### config.mk
export PLATFORM = ihp-sg13g2
export DESIGN_NAME = scandoubler_vidin_writer
export DESIGN_NICKNAME = d
export VERILOG_FILES = /design/src/rtl/scandoubler_pkg.sv /design/src/rtl/scandoubler_burst_fifo.sv /design/src/rtl/scandoubler_vidin_writer.sv
export SDC_FILE = /design/constraint.sdc
export NUM_CORES = 2
export LEC_CHECK = 0
export ABC_AREA = 1
export CORE_MARGIN = 20
export CORE_UTILIZATION = 40
export DETAILED_ROUTE_END_ITERATION = 10
export DONT_BUFFER_PORTS = 1
export SETUP_SLACK_MARGIN = 0.05
export SLEW_MARGIN = 5
export SYNTH_ARGS = -nofsm -noshare
export SYNTH_HDL_FRONTEND = slang
export SYNTH_HIERARCHICAL = 1
export SYNTH_SLANG_ARGS = --single-unit
### constraint.sdc
create_clock -name clk_96 -period 1.89 [get_ports clk_96]
set_clock_uncertainty 0.1 [all_clocks]
set_input_delay 0.189 -clock clk_96 [delete_from_list [all_inputs] [get_ports clk_96]]
set_output_delay 0.189 -clock clk_96 [all_outputs]
set_load 0.01 [all_outputs]
### src/rtl/scandoubler_pkg.sv
// ----------------------------------------------------------------------------
// scandoubler_pkg
// Shared definitions for the scandoubler framebuffer capture path.
//   BURST_WORDS  : pixel words per SDRAM burst
//   burst_tag_t  : x/y/frame tag carried with every queued burst
//   burst_t      : tag plus the eight words of one burst
//   BURST_BITS   : flat width of burst_t, used for storage ports
//   frame_wrap() : advances a framebuffer index modulo the buffer count
// ----------------------------------------------------------------------------
package scandoubler_pkg;

    localparam int BURST_WORDS = 8;

    typedef struct packed {
        logic [10:0] x_base;
        logic [10:0] y;
        logic [1:0]  frame;
    } burst_tag_t;

    typedef struct packed {
        burst_tag_t                   tag;
        logic [BURST_WORDS-1:0][15:0] words;
    } burst_t;

    localparam int BURST_BITS = $bits(burst_t);

    // Next framebuffer index, wrapping back to 0 after the last buffer.
    function automatic logic [1:0] frame_wrap(input logic [1:0] f, input int frames);
        logic [1:0] last;
        last = 2'(frames - 1);
        return (f == last) ? 2'd0 : f + 2'd1;
    endfunction

endpackage

### src/rtl/scandoubler_burst_fifo.sv
// ----------------------------------------------------------------------------
// scandoubler_burst_fifo
// Queue of complete bursts (tag + 8 words) held in an inferred RAM with a
// registered read port. The head entry is always presented on head_o.
//   clk_i        : clock
//   init_n_i     : synchronous active-low reset (empties the queue)
//   push_i       : commit push_data_i; ignored while full
//   push_data_i  : burst to enqueue
//   pop_i        : retire the head entry
//   full_o       : BURSTS entries queued
//   nonempty_o   : registered "queue holds at least one burst"
//   head_o       : registered copy of the head entry
// ----------------------------------------------------------------------------
module scandoubler_burst_fifo
    import scandoubler_pkg::*;
#(
    parameter int BURSTS = 4
) (
    input  logic                  clk_i,
    input  logic                  init_n_i,
    input  logic                  push_i,
    input  logic [BURST_BITS-1:0] push_data_i,
    input  logic                  pop_i,
    output logic                  full_o,
    output logic                  nonempty_o,
    output logic [BURST_BITS-1:0] head_o
);

    localparam int PW = $clog2(BURSTS);
    localparam int CW = PW + 1;

    logic [BURST_BITS-1:0] mem [BURSTS];
    logic [PW-1:0]         wr_ptr_q, wr_ptr_d;
    logic [PW-1:0]         rd_ptr_q, rd_ptr_d;
    logic [CW-1:0]         count_q, count_d;
    logic                  nonempty_q;
    logic [BURST_BITS-1:0] head_q;
    logic                  do_push, do_pop;

    assign full_o     = (count_q == CW'(BURSTS));
    assign do_push    = push_i && !full_o;
    assign do_pop     = pop_i && (count_q != '0);
    assign nonempty_o = nonempty_q;
    assign head_o     = head_q;

    // Pointer and occupancy next-state. Pointers wrap naturally because the
    // depth is a power of two; a simultaneous push and pop leaves the count.
    always_comb begin
        wr_ptr_d = wr_ptr_q;
        rd_ptr_d = rd_ptr_q;
        count_d  = count_q;
        if (do_push) begin
            wr_ptr_d = wr_ptr_q + PW'(1);
        end
        if (do_pop) begin
            rd_ptr_d = rd_ptr_q + PW'(1);
        end
        if (do_push && !do_pop) begin
            count_d = count_q + CW'(1);
        end else if (!do_push && do_pop) begin
            count_d = count_q - CW'(1);
        end
    end

    // Burst storage write port, kept free of reset so it maps onto RAM.
    always_ff @(posedge clk_i) begin
        if (do_push) begin
            mem[wr_ptr_q] <= push_data_i;
        end
    end

    // Registered read of the next head. The bypass covers a push landing in
    // the slot that is about to become (or already is) the head, which
    // happens when the queue is empty or holds one entry that is popping.
    always_ff @(posedge clk_i) begin
        if (!init_n_i) begin
            wr_ptr_q   <= '0;
            rd_ptr_q   <= '0;
            count_q    <= '0;
            nonempty_q <= 1'b0;
            head_q     <= '0;
        end else begin
            wr_ptr_q   <= wr_ptr_d;
            rd_ptr_q   <= rd_ptr_d;
            count_q    <= count_d;
            nonempty_q <= (count_d != '0);
            if (do_push && (wr_ptr_q == rd_ptr_d)) begin
                head_q <= push_data_i;
            end else begin
                head_q <= mem[rd_ptr_d];
            end
        end
    end

endmodule

### src/rtl/scandoubler_vidin_writer.sv
// ----------------------------------------------------------------------------
// scandoubler_vidin_writer
// Packs a 16-bit pixel-word stream into 8-word bursts tagged with x/y/frame,
// queues them, and feeds them to the SDRAM controller's framebuffer write
// port through the vidin_req / vidin_ack handshake.
//   clk_96        : SDRAM clock, sole clock
//   init_n        : synchronous active-low reset
//   pix_ce/pix_d  : pixel word strobe and data
//   pix_hs/pix_vs : sync levels; rising edges start a new line / frame
//   vidin_req     : a burst is pending
//   vidin_frame/y : tags of the head burst
//   vidin_x/d     : word position and data, updated one cycle after each ack
//   vidin_ack     : controller advance strobe, 8 cycles per burst
//   frame_done    : last fully captured framebuffer
//   overflow      : sticky word-drop flag, cleared by clr_overflow
// ----------------------------------------------------------------------------
module scandoubler_vidin_writer
    import scandoubler_pkg::*;
#(
    parameter int BURSTS = 4,
    parameter int FRAMES = 2
) (
    input  logic        clk_96,
    input  logic        init_n,
    input  logic        pix_ce,
    input  logic [15:0] pix_d,
    input  logic        pix_hs,
    input  logic        pix_vs,
    output logic        vidin_req,
    output logic [1:0]  vidin_frame,
    output logic [10:0] vidin_x,
    output logic [10:0] vidin_y,
    output logic [15:0] vidin_d,
    input  logic        vidin_ack,
    output logic [1:0]  frame_done,
    output logic        overflow,
    input  logic        clr_overflow
);

    logic                         hs_q, vs_q, hs_rise, vs_rise;
    logic [10:0]                  wx_q, wx_d, wy_q, wy_d;
    logic [1:0]                   wf_q, wf_d;
    logic [BURST_WORDS-1:0][15:0] fill_q, fill_d;
    logic [1:0]                   frame_done_q, frame_done_d;
    logic                         overflow_q, overflow_d;
    logic [2:0]                   rp_q, rp_d;
    logic                         pop_pend_q, pop_pend_d;
    logic [10:0]                  vidin_x_q, vidin_x_d;
    logic [15:0]                  vidin_d_q, vidin_d_d;
    logic                         push, fifo_full, fifo_nonempty, ack_ok;
    burst_t                       push_burst, head;
    logic [BURST_BITS-1:0]        head_bits;

    scandoubler_burst_fifo #(.BURSTS(BURSTS)) u_fifo (
        .clk_i       (clk_96),
        .init_n_i    (init_n),
        .push_i      (push),
        .push_data_i (push_burst),
        .pop_i       (pop_pend_q),
        .full_o      (fifo_full),
        .nonempty_o  (fifo_nonempty),
        .head_o      (head_bits)
    );

    assign head        = head_bits;
    assign vidin_req   = fifo_nonempty;
    assign vidin_frame = head.tag.frame;
    assign vidin_y     = head.tag.y;
    assign vidin_x     = vidin_x_q;
    assign vidin_d     = vidin_d_q;
    assign frame_done  = frame_done_q;
    assign overflow    = overflow_q;

    // Input packer. Sync edges are handled before the word of the same
    // cycle, so that word opens the new line/frame; vs overrides hs. A burst
    // is flushed on an edge only if partly filled. Words arriving while the
    // queue is full are dropped but still advance wx to keep geometry.
    always_comb begin
        hs_rise      = pix_hs & ~hs_q;
        vs_rise      = pix_vs & ~vs_q;
        wx_d         = wx_q;
        wy_d         = wy_q;
        wf_d         = wf_q;
        fill_d       = fill_q;
        frame_done_d = frame_done_q;
        overflow_d   = clr_overflow ? 1'b0 : overflow_q;
        push         = 1'b0;
        push_burst   = '0;

        if (hs_rise || vs_rise) begin
            if (wx_q[2:0] != 3'd0) begin
                push                    = 1'b1;
                push_burst.tag.x_base   = wx_q & ~11'd7;
                push_burst.tag.y        = wy_q;
                push_burst.tag.frame    = wf_q;
                push_burst.words        = fill_q;
            end
            wx_d = '0;
            if (vs_rise) begin
                wy_d         = '0;
                frame_done_d = wf_q;
                wf_d         = frame_wrap(wf_q, FRAMES);
            end else if (wy_q != 11'h7FF) begin
                wy_d = wy_q + 11'd1;
            end
        end

        if (pix_ce) begin
            if (fifo_full) begin
                overflow_d = 1'b1;
            end else begin
                fill_d[wx_d[2:0]] = pix_d;
            end
            if (wx_d[2:0] == 3'd7) begin
                push                  = 1'b1;
                push_burst.tag.x_base = wx_d & ~11'd7;
                push_burst.tag.y      = wy_d;
                push_burst.tag.frame  = wf_d;
                push_burst.words      = fill_d;
            end
            wx_d = wx_d + 11'd1;
        end
    end

    // Output sequencer. Each accepted ack presents word rp of the head; the
    // 8th ack arms a pop that happens one cycle later so the controller can
    // still sample the last word against the old head tags. Acks during that
    // extra cycle are ignored.
    always_comb begin
        ack_ok     = vidin_ack && vidin_req && !pop_pend_q;
        rp_d       = rp_q;
        pop_pend_d = 1'b0;
        vidin_x_d  = vidin_x_q;
        vidin_d_d  = vidin_d_q;
        if (ack_ok) begin
            vidin_d_d  = head.words[rp_q];
            vidin_x_d  = head.tag.x_base + 11'(rp_q);
            rp_d       = rp_q + 3'd1;
            pop_pend_d = (rp_q == 3'd7);
        end
    end

    // State registers. Sync history loads the live levels in reset so a
    // sync held high across reset release is not seen as an edge.
    always_ff @(posedge clk_96) begin
        if (!init_n) begin
            hs_q         <= pix_hs;
            vs_q         <= pix_vs;
            wx_q         <= '0;
            wy_q         <= '0;
            wf_q         <= '0;
            fill_q       <= '0;
            frame_done_q <= 2'(FRAMES - 1);
            overflow_q   <= 1'b0;
            rp_q         <= '0;
            pop_pend_q   <= 1'b0;
            vidin_x_q    <= '0;
            vidin_d_q    <= '0;
        end else begin
            hs_q         <= pix_hs;
            vs_q         <= pix_vs;
            wx_q         <= wx_d;
            wy_q         <= wy_d;
            wf_q         <= wf_d;
            fill_q       <= fill_d;
            frame_done_q <= frame_done_d;
            overflow_q   <= overflow_d;
            rp_q         <= rp_d;
            pop_pend_q   <= pop_pend_d;
            vidin_x_q    <= vidin_x_d;
            vidin_d_q    <= vidin_d_d;
        end
    end

endmodule

==> metrics.yaml <==
hpwl_um: 141800
power.total_mw: 51.85
dieWidth_um: 504.7
grt_pass1_vias: 42350
initial_core_util_pct: 40.36
violations: "negative hold slack, max-fanout violations"
hold_depth: 2
cp.arrival_ps: 2040
final_area_um2: 118400
cpMostUsedCell: "nand2_2"
vdd_drop_max_mv: 12.20
yosysUniqueCellTypes: 31
place.gp.congestion: 0.4890
powerDensity_nw_per_um2: 438.0
drc: 0
crit_family: "simple AND/OR/NAND/NOR gates"
setup_viol: 0
yosysSeqAreaShare_pct: 54.22
post-route-period-util_pct: 99.10
ys_ff_latch: 956
vias: 42520
synth.cell_area_um2: 86380
drive_gt1_share_pct: 15.62
finalHoldViolations: 132
cts_made_buffers: 169
die_h_um: 504.7
tns_ps: 0
worstSetupPathType: "flop to flop"
viasPerCell: 5.691
relSlewSlack_pct: 80.94
dr.pass1.iters: 5
areaGrowthSynthToFinish_pct: 37.04
critPathMaxFanout: 8
core_um2: 214100
grt_usage_pct: 9.590
clk_pin_slew_ps: 20
fmax_mhz: 533.9
worst_pin_slew_ps: 477.9
wire_per_inst_um: 26.67
path_buf_inv: 9
rows: 122
p_leak_nw: 6915
slew_viol_final: 0
grt_first_pass_wirelength_um: 295900
cp-start-kind: "flop"
cp_cell_sequence: "inv_2 -> nand2_2 -> nand2_2 -> buf_8 -> nor2_2 -> nand2_2 -> nor2_2 -> nor2_2 -> inv_2 -> nand2_2 -> buf_2 -> nor2_2 -> nand2_2 -> buf_8 -> buf_16 -> buf_8 -> buf_16 -> buf_1 -> o21ai_1"
rrSetupSlack_ps: 20
drv_fanout: 1
first_iter_violations: 2079
cts_tree: "done"
io_buffers: 0
fill_cells: 11290
critPathSlowestCell: "dfrbpq_1"
worst-path-stages: 19
cts_buffer_depth: 4
placed_area_um2: 100300
pin_count: 67
clk_latency_ps: 410
ant_nets: 0
syn_inst: 5665
rsz0062_at_grt: "true"
overflow: 0
yosysWarnings: 4
grt_max_degree: 277
layout_common_cells: "o21ai_1 (1292), nand2_1 (959), tiehi (956), dfrbpq_1 (951), nand2b_1 (512)"
outcome: "complete, but fails checks"
worstRegToRegCells: 19
final_common_cell: "o21ai_1"
antenna_found_initial: 3
worst_ep_required_time_ps: 2060
avgSynthCellArea_um2: 15.25
cap_violations: 0
worstHoldPathType: "primary input to flop"
routed_wl_um: 199300
critical-path-max-stage-delay_ps: 180
holdWs_ps: -154.8
utilization_pct: 55.30
nWellTaps: 0
setup_ws_ps: 16.99
post-place-ws_ps: -310.3
setup.worst_path.end_class: "flop"
cts_sinks: 956
ys.flop_type: "dfrbpq_1"
nNetsFinal: 7487
die-area_um2: 254700
root_buffer: "buf_16"
htree_levels: 5
min_period_ps: 1873
-- cells by family (layout without fill, tap and decap cells) --
kind of cell	count (synthesis)	count (layout)	share of synthesized area, %
AOI/OAI and AO/OA	1544	1544	16.35
xor gates and xnor gates	15	15	0.2521
buffers and inverters	719	1568	6.381
DFF	956	956	54.22
other	3	961	0.02521
and+or+nand+nor	2428	2428	22.78
-- layer usage --
metal	wire, µm	global-route usage [%]	vias to the layer above
Metal1	-	-	22140
Metal5	47	0	-
Metal2	105500	22.88	19450
Metal3	87750	15.91	922
Metal4	5996	0.2144	11
-- where the power goes --
group	internal (mW)	total [mW]	switching, mW
sequential	28.3	28.6	0.271
combinational	1.37	3.01	1.63
clock	13.6	20.3	6.65
total	43.3	51.9	8.55
-- path summary, 6_finish.rpt --
| check | from | endpoint |
|---|---|---|
| hold / removal | init_n | u_fifo/head_o[123]$_SDFF_PN0_ |
| hold reg to reg | u_fifo/mem[2][7]$_DFFE_PP_ | u_fifo/mem[2][7]$_DFFE_PP_ |
| setup / recovery | vs_q$_DFF_P_ | u_fifo/mem[1][41]$_DFFE_PP_ |
| setup reg to reg | vs_q$_DFF_P_ | u_fifo/mem[1][41]$_DFFE_PP_ |
-- cell type report --
type	count	area [µm²]	area share [%]
Timing Repair Buffer	1141	20370	17.21
Clock buffer	177	8029	6.782
Tie cell	960	6967	5.886
Sequential cell	956	46840	39.57
Inverter	249	1488	1.257
Antenna cell	1	5.443	0.004598
Clock inverter	1	10.89	0.009196
Multi-Input combinational cell	3987	34660	29.28
-- per-stage QoR --
step | hold WS [ps] | instances
floorplan | 121.2 | 6622
global placement | 122.0 | 7080
detailed placement | 122.0 | 7083
CTS | -222.1 | 7398
global route | -33.09 | 7472
finish | -154.8 | 7472
-- timing repair --
action                                 CTS  global route
endpoints found under the hold margin  212            20
pin swaps                               83           184
gates resized for setup                350           477
setup buffers                           64            75
hold buffers                            77             2
setup endpoints to repair              725           777
gates cloned                             0             0
-- cell usage after synthesis (all sizes together) (11+ instances only) --
| library cell | instances | share of area (%) |
|---|---|---|
| nand3 | 435 | 4.6 |
| and2 | 11 | 0.12 |
| xnor2 | 12 | 0.20 |
| o21ai | 1292 | 14 |
| nor3 | 17 | 0.19 |
| a221oi | 13 | 0.22 |
| buf | 470 | 4.8 |
| a21oi | 220 | 2.3 |
| a22oi | 13 | 0.16 |
| inv | 249 | 1.6 |
| dfrbpq | 956 | 54 |
| nor2 | 412 | 3.7 |
| nand2b | 512 | 5.4 |
| nand2 | 1029 | 8.7 |
-- worst register-to-register path, delay by kind of cell (launching register included) --
family	cells	stage delay, ps
AOI/OAI and AO/OA	1	80
buffers and inverters	9	690
DFF	1	180
and+or+nand+nor	9	690
-- registers in the layout, summed over array words and instances (netlist names), 2 cells and up --
| register | cells |
|---|---|
| fill_q | 128 |
| frame_done | 2 |
| rp_q | 3 |
| u_fifo/count_q | 3 |
| u_fifo/head_o | 152 |
| u_fifo/mem | 608 |
| u_fifo/rd_ptr_q | 2 |
| u_fifo/wr_ptr_q | 2 |
| vidin_d | 16 |
| vidin_x | 11 |
| wf_q | 2 |
| wx_q | 11 |
| wy_q | 11 |
Power figures use the tool's default switching activity.
